===== src/rtl/matrix_column_scanner.sv =====
`default_nettype none
// ============================================================================
// Module   : matrix_column_scanner
// Brief    : Time-multiplexed column scanner for a 5x7 LED matrix. Latches
//            five column images into a shadow buffer once per frame, drives
//            one active-low column select at a time with a blanking window at
//            the start of each slot, and toggles the upstream view selector
//            every FRAMES_PER_VIEW frames.
// Revision : 1.0 - initial release
// ============================================================================
module matrix_column_scanner #(
    parameter int CLK_DIVIDER     = 1000,
    parameter int BLANK_CYCLES    = 50,
    parameter int FRAMES_PER_VIEW = 100
) (
    input  logic       clock,
    input  logic       reset,
    input  logic       enable,
    input  logic [6:0] column_4,
    input  logic [6:0] column_3,
    input  logic [6:0] column_2,
    input  logic [6:0] column_1,
    input  logic [6:0] column_0,
    output logic [4:0] matrix_columns,
    output logic [6:0] matrix_rows,
    output logic       selector,
    output logic       frame_tick
);

    localparam int                 c_DIV_W      = $clog2(CLK_DIVIDER);
    localparam int                 c_FRAME_W    = $clog2(FRAMES_PER_VIEW + 1);
    localparam logic [c_DIV_W-1:0] c_DIV_LAST   = c_DIV_W'(CLK_DIVIDER - 1);
    localparam logic [c_DIV_W-1:0] c_BLANK      = c_DIV_W'(BLANK_CYCLES);
    localparam logic [c_FRAME_W-1:0] c_FRAME_LAST = c_FRAME_W'(FRAMES_PER_VIEW - 1);
    localparam logic [2:0]         c_COL_LAST   = 3'd4;

    logic [c_DIV_W-1:0]   r_div_cnt;
    logic [2:0]           r_col_idx;
    logic [c_FRAME_W-1:0] r_frame_cnt;
    logic [6:0]           r_shadow [5];
    logic                 r_prime;
    logic                 r_selector;
    logic                 r_frame_tick;
    logic [4:0]           r_cols;
    logic [6:0]           r_rows;

    logic                 w_tc;
    logic                 w_col_legal;
    logic                 w_frame_wrap;
    logic                 w_view_wrap;
    logic                 w_load;
    logic [4:0]           w_col_sel_n;
    logic [6:0]           w_row_data;

    // Slot/frame/view boundary strobes; all are qualified by enable so a
    // paused scan can never wrap, load or toggle.
    assign w_tc         = enable && (r_div_cnt == c_DIV_LAST);
    assign w_col_legal  = (r_col_idx <= c_COL_LAST);
    assign w_frame_wrap = w_tc && (r_col_idx == c_COL_LAST);
    assign w_view_wrap  = w_frame_wrap && (r_frame_cnt == c_FRAME_LAST);
    // r_prime makes the first enabled cycle after reset load the shadow so
    // the very first frame is not blank.
    assign w_load       = enable && (r_prime || w_frame_wrap);

    // Decode the column index into the active-low select and pick its shadow row data.
    always_comb begin
        w_col_sel_n = 5'b11111;
        w_row_data  = 7'b0;
        case (r_col_idx)
            3'd0: begin w_col_sel_n = 5'b11110; w_row_data = r_shadow[0]; end
            3'd1: begin w_col_sel_n = 5'b11101; w_row_data = r_shadow[1]; end
            3'd2: begin w_col_sel_n = 5'b11011; w_row_data = r_shadow[2]; end
            3'd3: begin w_col_sel_n = 5'b10111; w_row_data = r_shadow[3]; end
            3'd4: begin w_col_sel_n = 5'b01111; w_row_data = r_shadow[4]; end
            default: begin w_col_sel_n = 5'b11111; w_row_data = 7'b0; end
        endcase
    end

    // Slot prescaler: free-runs 0..CLK_DIVIDER-1 while enabled, holds otherwise.
    always_ff @(posedge clock) begin
        if (reset) begin
            r_div_cnt <= '0;
        end else if (enable) begin
            r_div_cnt <= (r_div_cnt == c_DIV_LAST) ? '0 : r_div_cnt + 1'b1;
        end
    end

    // Column index: advances per slot; an illegal value is pulled back to 0 unconditionally.
    always_ff @(posedge clock) begin
        if (reset) begin
            r_col_idx <= 3'd0;
        end else if (!w_col_legal) begin
            r_col_idx <= 3'd0;
        end else if (w_tc) begin
            r_col_idx <= (r_col_idx == c_COL_LAST) ? 3'd0 : r_col_idx + 3'd1;
        end
    end

    // Frame counter and view selector, toggled on the last frame of each view.
    always_ff @(posedge clock) begin
        if (reset) begin
            r_frame_cnt <= '0;
            r_selector  <= 1'b1;
        end else if (w_frame_wrap) begin
            if (w_view_wrap) begin
                r_frame_cnt <= '0;
                r_selector  <= ~r_selector;
            end else begin
                r_frame_cnt <= r_frame_cnt + 1'b1;
            end
        end
    end

    // Shadow buffer: all five columns captured together so a frame never tears.
    always_ff @(posedge clock) begin
        if (reset) begin
            for (int i = 0; i < 5; i++) begin
                r_shadow[i] <= 7'b0;
            end
            r_prime <= 1'b1;
        end else if (w_load) begin
            r_shadow[0] <= column_0;
            r_shadow[1] <= column_1;
            r_shadow[2] <= column_2;
            r_shadow[3] <= column_3;
            r_shadow[4] <= column_4;
            r_prime     <= 1'b0;
        end
    end

    // Registered outputs: column/row decode, blanking window and frame pulse.
    always_ff @(posedge clock) begin
        if (reset) begin
            r_cols       <= 5'b11111;
            r_rows       <= 7'b0;
            r_frame_tick <= 1'b0;
        end else begin
            r_frame_tick <= w_frame_wrap;
            if (!enable) begin
                r_cols <= 5'b11111;
                r_rows <= 7'b0;
            end else begin
                r_cols <= w_col_sel_n;
                r_rows <= (r_div_cnt >= c_BLANK) ? w_row_data : 7'b0;
            end
        end
    end

    assign matrix_columns = r_cols;
    assign matrix_rows    = r_rows;
    assign selector       = r_selector;
    assign frame_tick     = r_frame_tick;

endmodule
`default_nettype wire


===== config.mk =====
export PLATFORM = asap7
export DESIGN_NAME = matrix_column_scanner
export DESIGN_NICKNAME = d
export VERILOG_FILES = /design/src/rtl/matrix_column_scanner.sv
export SDC_FILE = /design/constraint.sdc
export NUM_CORES = 1
export LEC_CHECK = 0
export BUFFER_PORTS_ARGS = -buffer_cell BUFx2_ASAP7_75t_R
export CAP_MARGIN = 10
export CELL_PAD_IN_SITES_DETAIL_PLACEMENT = 2
export CELL_PAD_IN_SITES_GLOBAL_PLACEMENT = 2
export CORE_UTILIZATION = 34
export CORNER = BC
export CTS_BUF_LIST = BUFx16f_ASAP7_75t_R
export CTS_CLUSTER_DIAMETER = 10
export DETAILED_ROUTE_END_ITERATION = 10
export MAX_ROUTING_LAYER = M5
export PLACE_DENSITY = 0.81
export SYNTH_ARGS = -nofsm -noshare
export SYNTH_HDL_FRONTEND = slang
export SYNTH_SLANG_ARGS = --single-unit

===== constraint.sdc =====
# times in ps, capacitances in fF
create_clock -name clock -period 190 [get_ports clock]
set_input_delay 19 -clock clock [delete_from_list [all_inputs] [get_ports clock]]
set_output_delay 19 -clock clock [all_outputs]
set_load 1 [all_outputs]

==> reports/qor.yml, run 1 <==
run_status: "finished, violations left"
violations: "negative setup slack"
postSynthCellCount: 317
clk_latency_ps: 38
clockBufferDepth: 2
grt_overflow: 0
ys_types: 36
drive_gt1_frac: 0.451
dpl_cell_area_um2: 50.6
grt_max_degree: 36
hold_viol_final: 0
ir_drop_uv: 17400
end_kind: "register"
crit_family: "simple AND/OR/NAND/NOR gates"
rsz0062_at_grt: "yes"
routed_via_density: 6.30
worstMarginPinSlew_ps: 68.0
synth_fp_nets: 355
leakagePower_nw: 38.5
fin_util: 0.466
cts_buffers: 9
fp-row-count: 41
worst-path-buf-inv: 1
pre_cts_slack_ps: -7.87
cp_cell_sequence: "BUFx3 -> OR2x2 -> OR5x1 -> OR4x1 -> XOR2x2 -> AND2x2"
cts_tree: "built"
hp-class: "in2reg"
numPlacedInstances: 461
grt_first_pass_wirelength_um: 1750
startpoint_type: "register"
fin_ws_ps: -7.56
grt_pass1_vias: 3394
die_w_um: 13.3
fmax_mhz: 5060
drtIter0Drc: 79
p_total_mw: 1.59
clock_skew_ps: 2.81
synth-simple-area-share: 0.220
ys_seq_area_frac: 0.468
hold_ws_ps: 5.47
yosysTopAreaCell: "DFFHQNx1"
start_util: 0.349
setup_tns_ps: -9.62
relSlewSlack: 0.788
crit_slowest_cell: "OR5x1"
ios: 52
cts_htree_levels: 3
area_delta_synth_final_pct: 33.6
drv_cap: 0
synth_most_common_cell: "DFFHQNx1"
layout.cells.non_filler: 519
root_buffer: "BUFx16f"
yosysWarnings: 1
syn-cell-area_um2: 43.6
cp.required_ps: 217
cp_slowest_stage_delay_ps: 42
critPathKind: "reg2reg"
path_clk_slew_ps: 9
totalWireLength_um: 1110
synth_compound_area_frac: 0.191
portBuffers: 51
arrival_ps: 224
final_cell_area_um2: 58.2
clock-sinks: 70
ys_top_cells_by_count: "DFFHQNx1, INVx1, AO22x1, NAND2x1, OR3x1"
drc: 0
vias: 3270
synth_comb_area_leader: "simple AND/OR/NAND/NOR gates"
die_h_um: 13.3
wl_per_cell_um: 2.14
die_area_um2: 178
synth_flop_cell: "DFFHQNx1"
dpl.hpwl_um: 679
postRouteAntennaNets: 0
setup_viol: 3
synthTopCellsByArea: "DFFHQNx1, AO22x1, INVx1"
place_congestion: 0.553
critPathMaxFanout: 5
core_um2: 125
nets: 470
avgSynthCellArea_um2: 0.138
grt.total_usage: 0.103
power.density_nw_per_um2: 27300
antenna_cells: 0
fin_crit_sh: 1.04
yosys.area_share.adder: 0
report.final.slew_viol_count: 0
finalCriticalPeriod_ps: 198
synth_top_area_frac: 0.468
async_reset_ff_frac: 0
yosys_register_bits: 70
synthXorXnorAreaFrac: 0.0261
first_pass_iters: 4
-- cells by family (layout without fill, tap and decap cells) --
family	count (synthesis)	after routing
flip-flops	70	70
AND/OR/NAND/NOR	99	101
XOR/XNOR	7	7
buffers and inverters	76	194
AO/OA/AOI/OAI	65	65
-- report_power, final --
part           total, mW  switching [mW]  internal, mW  leakage (nW)
sequential         0.596          0.0118         0.584          11.2
combinational      0.106          0.0450        0.0606          23.0
clock              0.890           0.268         0.622          4.34
total               1.59           0.325          1.27          38.5
-- worst paths after layout --
path | startpoint | endpoint | slack (ps) | cells after the start
hold reg to reg | selector$_SDFFE_PP1P_ | selector$_SDFFE_PP1P_ | 45 | 2
setup / recovery | r_div_cnt[5]$_SDFFE_PP0P_ | r_div_cnt[9]$_SDFFE_PP0P_ | -8 | 6
hold / removal | column_0[3] | r_shadow[0][3]$_SDFFCE_PN0P_ | 5 | 3
setup reg to reg | r_div_cnt[5]$_SDFFE_PP0P_ | r_div_cnt[9]$_SDFFE_PP0P_ | -8 | 6
-- routing by layer --
layer  share of wire  routed length, µm  up-vias  global-route usage
M7                 0                  0        -                   -
M4             0.041                 46       42              0.0201
M3              0.50                556      128               0.160
M5             0.038                 42        0              0.0325
M2              0.42                464     1795               0.171
M6                 0                  0        0                   -
M1                 -                  -     1305                   -
-- what timing repair did --
item                       4_1_cts  5_1_grt
gates cloned                     2        0
hold buffers                    36        0
hold endpoints to repair        36        0
setup buffers                    1        3
gates resized for setup          1        2
pin swaps                        6        7
setup endpoints to repair       33       16
-- layout by cell type, fill, tap and decap left out, types with 3 or more instances in the layout --
master,Yosys,final
BUFx2,8,87
DFFHQNx1,70,70
INVx1,60,59
AO22x1,32,32
BUFx3,1,27
NAND2x1,15,15
OR3x1,13,13
BUFx16f,0,13
AND3x1,12,12
AND2x2,11,11
AO21x1,11,11
NOR2x1,10,10
OR2x2,9,9
OR4x1,6,7
OR4x2,6,6
INVx2,1,5
XOR2x2,5,5
OA22x2,5,5
OA222x2,5,5
AND2x4,4,4
AO22x2,3,3
OR3x4,3,3
OAI21x1,3,3
BUFx6f,3,3
-- worst register-to-register path, delay by kind of cell (launching register included) --
| kind | cells | stage delay (ps) |
|---|---|---|
| XOR/XNOR | 1 | 26 |
| AND/OR/NAND/NOR | 4 | 106 |
| buffers and inverters | 1 | 17 |
| flip-flops | 1 | 38 |
-- sequential cells by signal, summed over array words and instances (netlist names) --
register / flops
r_prime: 1
r_frame_cnt: 7
frame_tick: 1
r_shadow: 35
r_div_cnt: 10
r_col_idx: 3
matrix_columns: 5
matrix_rows: 7
selector: 1
-- area by class of cell --
type	instances	area (µm²)
clock inverter	3	0.175
fill	798	66.7
tap	82	2.39
multi-input combinational	173	19.2
timing repair buffer	117	9.14
clock buffer	13	4.17
inverter	61	2.70
sequential	70	20.4
Power figures use the tool's default switching activity.
==> inputs of run 2 (changes only) <==
--- a/config.mk
+++ b/config.mk
@@ -9,6 +9,7 @@
 export CAP_MARGIN = 10
 export CELL_PAD_IN_SITES_DETAIL_PLACEMENT = 2
 export CELL_PAD_IN_SITES_GLOBAL_PLACEMENT = 2
+export CORE_ASPECT_RATIO = 1.5
 export CORE_UTILIZATION = 34
 export CORNER = BC
 export CTS_BUF_LIST = BUFx16f_ASAP7_75t_R
==> run 2 against run 1 <==
The flow still finishes with violations (negative setup slack). Global-route usage fell by 0.35 points. Routed wire length fell by 3.2%. First-iteration DRC count rose by 2.5%. Sequential share of layout area rose by 0.36 points. Fmax rose by 3.0%. Sequential power barely moved. Die area rose by 0.53%. Combinational power barely moved. Highest routed layer unchanged.
==> reports/qor.yml, run 2 (synthesis gave the netlist of run 1 again) <==
final-seq-area_um2: 20.4  # unchanged
core_um2: 126  # +1.2%
fmax_mhz: 5210  # +3.0%
dpl.hpwl_um: 726  # +6.9%
die_h_um: 15.9  # +19%
end_kind: "register"
fin_ws_ps: -1.89  # +5.66 ps
drv_cap: 0  # unchanged
fp-row-count: 51  # +24%
start_util: 0.345  # -0.00407
cp_cell_sequence: "OR4x1 -> OR3x2 -> OA31x2 -> AND2x6 -> AO22x1"
startpoint_type: "register"
worst-path-buf-inv: 0  # -1
setup_tns_ps: -15.7  # -6.08 ps
postRouteAntennaNets: 0  # unchanged
hold_viol_final: 0  # unchanged
arrival_ps: 223  # -2 ps
path_clk_slew_ps: 8  # -2 ps
cp.required_ps: 221  # +4 ps
finalCriticalPeriod_ps: 192  # -5.66 ps
drtIter0Drc: 81  # +2.5%
grt_max_degree: 36  # unchanged
fillers: 805  # +0.88%
dpl_cell_area_um2: 51.2  # +1.2%
ios: 52  # unchanged
clock-sinks: 70  # unchanged
die_w_um: 11.2  # -16%
relSlewSlack: 0.795  # +0.00714
critPathKind: "reg2reg"
fin_crit_sh: 1.01  # -0.0298
grt_first_pass_wirelength_um: 1690  # -3.2%
vias: 3204  # -2.0%
critPathMaxFanout: 35  # +30
rsz0062_at_grt: "yes"
m2Wirelength_um: 388  # -16%
drive_gt1_frac: 0.445  # -0.00585
multi_input_area_um2: 19.3  # +0.53%
routed_via_density: 5.96  # -5.5%
routed-wl-m3_um: 602  # +8.3%
crit_family: "simple AND/OR/NAND/NOR gates"
totalWireLength_um: 1070  # -3.2%
setup_viol: 18  # +15
portBuffers: 51  # unchanged
layout_common_cells: "BUFx2, DFFHQNx1, INVx1"
grt_overflow: 0  # unchanged
grt_pass1_vias: 3414  # +0.59%
hold_ws_ps: 7.05  # +1.57 ps
cts_htree_levels: 3  # unchanged
regMostFlops: "r_shadow"
place_congestion: 0.527  # -4.6%
die_area_um2: 178  # +0.53%
nets: 470  # unchanged
pre_cts_slack_ps: -10.0  # -2.14 ps
wl_m4_um: 43  # -6.5%
hp-class: "in2reg"
final_cell_area_um2: 57.6  # -1.0%
report.final.slew_viol_count: 0  # unchanged
cp_slowest_stage_delay_ps: 37  # -5 ps
power.density_nw_per_um2: 23900  # -13%
final_common_cell: "BUFx2"
cts_tree: "built"
ir_drop_uv: 6160  # -65%
largest_reg_flops: 35  # unchanged
leakagePower_nw: 37.0  # -4.1%
drc: 0  # unchanged
grt.total_usage: 0.0990  # -0.00354
violations: "negative setup slack"
run_status: "finished, violations left"
reg.largest.list: "r_shadow: 35 flops, r_div_cnt: 10 flops"
area_delta_synth_final_pct: 32.2
wl_per_cell_um: 2.00  # -6.7%
clock_skew_ps: 3.04  # +0.230 ps
worstMarginPinSlew_ps: 65.7  # -2.29 ps
first_pass_iters: 2  # -2
root_buffer: "BUFx16f"
antenna_cells: 0  # unchanged
cts_buffers: 9  # unchanged
clockBufferDepth: 2  # unchanged
clk_latency_ps: 37  # about the same
crit_slowest_cell: "DFFHQNx1"
[run 2: cell type report]
type,instances,area share
flip-flops and latches,70,0.354
multi-input cells,173,0.336
repair buffers,117,0.157
well taps,102,0.0516
clock buffers,9,0.0501
inverters,61,0.0465
clock inverters,6,0.00531
[run 2: path summary, 6_finish.rpt]
path / startpoint / end / slack, ps / cells past startpoint
hold / removal: column_4[5] / r_shadow[0][33]$_SDFFCE_PN0P_ / 7 / 3
hold reg to reg: r_prime$_SDFFE_PP1P_ / r_prime$_SDFFE_PP1P_ / 45 / 2
setup reg to reg: r_div_cnt[7]$_SDFFE_PP0P_ / r_shadow[0][6]$_SDFFCE_PN0P_ / -2 / 5
setup / recovery: r_div_cnt[7]$_SDFFE_PP0P_ / r_shadow[0][6]$_SDFFCE_PN0P_ / -2 / 5
[run 2: routing by layer]
metal,part of all wire,track usage
M2,0.36,0.145
M3,0.56,0.174
M4,0.040,0.0197
M5,0.036,0.0274
M6,0,-
M7,0,-
[run 2: power breakdown]
part | switching [mW] | internal, mW | total (mW)
Combinational | 0.0442 | 0.0611 | 0.105
Sequential | 0.0114 | 0.586 | 0.597
Clock | 0.239 | 0.437 | 0.676
[run 2: repair_timing]
action | CTS | global route
hold buffers | 36 | 0
setup buffers | 2 | 1
resized for setup | 1 | 3
pin swaps | 3 | 3
endpoints found under the setup margin | 42 | 35
gates cloned | 1 | 1
endpoints found under the hold margin | 36 | 0
[run 2: tightest hold or removal path, delay by kind of cell]
| kind | cells | cell delay, ps |
|---|---|---|
| compound gates | 1 | 13 |
| buf+inv | 2 | 22 |
[run 2: metrics by stage]
| step | cells | util | power [mW] |
|---|---|---|---|
| finish | 538 | 0.456 | 1.38 |
| global route | 538 | 0.456 | 1.40 |
| CTS | 536 | 0.454 | 1.38 |
| detailed placement | 482 | 0.405 | 0.697 |
| global placement | 482 | 0.405 | 0.696 |
| floorplan | 317 | - | 0.667 |
==> inputs of run 3 (changes only) <==
--- a/config.mk
+++ b/config.mk
@@ -16,7 +16,7 @@
 export CTS_CLUSTER_DIAMETER = 10
 export DETAILED_ROUTE_END_ITERATION = 10
 export MAX_ROUTING_LAYER = M5
-export PLACE_DENSITY = 0.81
+export PLACE_DENSITY_LB_ADDON = 0.12
 export SYNTH_ARGS = -nofsm -noshare
 export SYNTH_HDL_FRONTEND = slang
 export SYNTH_SLANG_ARGS = --single-unit
==> run 3 against run 2 <==
Worst setup slack got worse by 4.3 ps. Largest power group unchanged. Global-route usage increased by 0.14 points. Via count decreased by 2.1%. Largest cell class unchanged. Count of clock-buffer cells in the layout unchanged. Non-clock buffer count decreased by 1. Register-to-register slack got worse by 4 ps. Utilization increased by 0.069 points. Clock skew increased by 1.6 ps. The run still ends with negative setup slack unresolved. Sequential share of layout area decreased by 0.054 points. Fmax decreased by 2.2%.
==> reports/qor.yml, run 3 (synthesis gave the netlist of run 1 again) <==
final_cell_area_um2: 57.7  # +0.15%
setup_viol: 19  # +1
dpl.hpwl_um: 742  # +2.2%
fin_ws_ps: -6.24  # -4.34 ps
start_util: 0.345  # unchanged
cts_buffers: 9  # unchanged
fmax_mhz: 5100  # -2.2%
worstReg2RegStart: "r_div_cnt[7]$_SDFFE_PP0P_"
ir_drop_uv: 9180  # +49%
clockBufferDepth: 2  # unchanged
grt_pass1_vias: 3433  # +0.56%
drv_cap: 0  # unchanged
drtIter0Drc: 61  # -25%
routed-wl-m3_um: 587  # -2.5%
cts_tree: "built"
setup_tns_ps: -14.3  # +1.38 ps
fin_crit_sh: 1.03  # +0.0229
root_buffer: "BUFx16f"
r2r_slack_ps: -6  # -4 ps
r2r_cells: 6  # +1
grt.total_usage: 0.100  # +0.00142
ios: 52  # unchanged
report.final.slew_viol_count: 0  # unchanged
power.density_nw_per_um2: 24000  # +0.24%
regMostFlops: "r_shadow"
run_status: "finished, violations left"
startpoint_type: "register"
wl_m4_um: 32  # -26%
largest_reg_flops: 35  # unchanged
finalCriticalPeriod_ps: 196  # +4.34 ps
clock-sinks: 70  # unchanged
min-delay-start: "reset"
reg.largest.list: "r_shadow: 35 flops, r_div_cnt: 10 flops"
fin_util: 0.457  # +0.000692
wl_per_cell_um: 1.94  # -2.7%
final_common_cell: "BUFx2"
reg2reg_to: "r_frame_cnt[6]$_SDFFE_PP0P_"
postRouteAntennaNets: 0  # unchanged
core_um2: 126  # unchanged
drive_gt1_frac: 0.453  # +0.00770
antenna_cells: 0  # unchanged
cts_htree_levels: 3  # unchanged
die_h_um: 15.9  # unchanged
end_kind: "register"
fillers: 821  # +2.0%
hold_viol_final: 0  # unchanged
m2Wirelength_um: 382  # -1.5%
vias: 3137  # -2.1%
layout_common_cells: "BUFx2, DFFHQNx1, INVx1"
drc: 0  # unchanged
die_w_um: 11.2  # unchanged
first_pass_iters: 3  # +1
grt_first_pass_wirelength_um: 1700  # +0.36%
cp.required_ps: 217  # -4 ps
routed_via_density: 5.86  # -1.5%
dpl_cell_area_um2: 51.2  # unchanged
path_clk_slew_ps: 8  # about the same
relSlewSlack: 0.805  # +0.0103
arrival_ps: 224  # about the same
whs_endpoint: "r_col_idx[2]$_SDFFE_PP0P_"
p_total_mw: 1.38  # +0.39%
area_delta_synth_final_pct: 32.4
place_congestion: 0.545  # +3.2%
totalWireLength_um: 1040  # -3.3%
portBuffers: 51  # unchanged
critPathMaxFanout: 12  # -66%
fp-row-count: 51  # unchanged
grt_max_degree: 36  # unchanged
clock_skew_ps: 4.66  # +1.62 ps
clk_latency_ps: 39  # +2 ps
violations: "negative setup slack"
die_area_um2: 178  # unchanged
leakagePower_nw: 37.5  # +1.6%
nets: 468  # -0.43%
critPathKind: "reg2reg"
rsz0062_at_grt: "yes"
hp-class: "in2reg"
worstHoldPathCells: 2  # -1
worstMarginPinSlew_ps: 62.4  # -3.30 ps
grt_overflow: 0  # unchanged
run 3: cell types whose count changed in the layout (fill, tap and decap cells not counted), moves of 3 or more:
cell | before | now
AO22x1 | 32 | 28
AO22x2 | 3 | 7
BUFx3 | 29 | 24
BUFx6f | 1 | 6
INVx1 | 63 | 60
run 3: layout make-up:
type / count / area [µm²] / area share
Sequential cell: 70 / 20.4 / 0.354
Clock inverter: 5 / 0.277 / 0.00480
Inverter: 61 / 2.70 / 0.0467
Clock buffer: 9 / 2.89 / 0.0500
Tap cell: 102 / 2.97 / 0.0515
Timing Repair Buffer: 116 / 9.24 / 0.160
Multi-Input combinational cell: 172 / 19.2 / 0.333
run 3: stage by stage:
step	setup slack, ps	instances	hold slack, ps
floorplan	-18.5	317	15.3
global placement	-4.69	480	33.2
detailed placement	-8.49	480	33.4
CTS	-1.55	533	0.614
global route	-7.77	535	2.35
finish	-6.24	535	1.13
run 3: power breakdown:
group	internal, mW	total [mW]	switching (mW)
Combinational	0.0632	0.108	0.0446
Sequential	0.585	0.596	0.0113
Clock	0.435	0.679	0.244
run 3: how the worst max path moves through the flow:
stage                              start                          end  slack [ps]  cells past startpoint
6_report       r_div_cnt[7]$_SDFFE_PP0P_  r_frame_cnt[6]$_SDFFE_PP0P_          -6                      6
4_1_cts        r_div_cnt[8]$_SDFFE_PP0P_  r_frame_cnt[6]$_SDFFE_PP0P_          -2                      6
3_3_place_gp   r_div_cnt[8]$_SDFFE_PP0P_  r_frame_cnt[6]$_SDFFE_PP0P_          -5                      6
3_5_place_dp   r_div_cnt[5]$_SDFFE_PP0P_    r_div_cnt[9]$_SDFFE_PP0P_          -8                      6
2_1_floorplan  r_div_cnt[1]$_SDFFE_PP0P_  r_frame_cnt[6]$_SDFFE_PP0P_         -18                      6
5_1_grt        r_div_cnt[7]$_SDFFE_PP0P_  r_frame_cnt[6]$_SDFFE_PP0P_          -8                      6
run 3: what timing repair did:
item	CTS	global route
resized for setup	6	4
hold buffers	35	0
cloned	2	0
hold endpoints to repair	35	0
pin swaps	4	6
setup endpoints to repair	28	44
setup buffers	2	2
run 3: critical path: stages, from the launching register on:
cell      delay [ps]
DFFHQNx1          37
OR4x1             28
OR3x1             23
BUFx6f            17
OR5x1             38
XOR2x2            28
AND2x4            13
run 3: metal layers:
layer,vias up,global-route usage,share of wire
M1,1296,-,-
M2,1715,0.147,0.37
M3,88,0.180,0.56
M4,38,0.0181,0.031
M5,0,0.0239,0.036
M6,0,-,0
M7,-,-,0
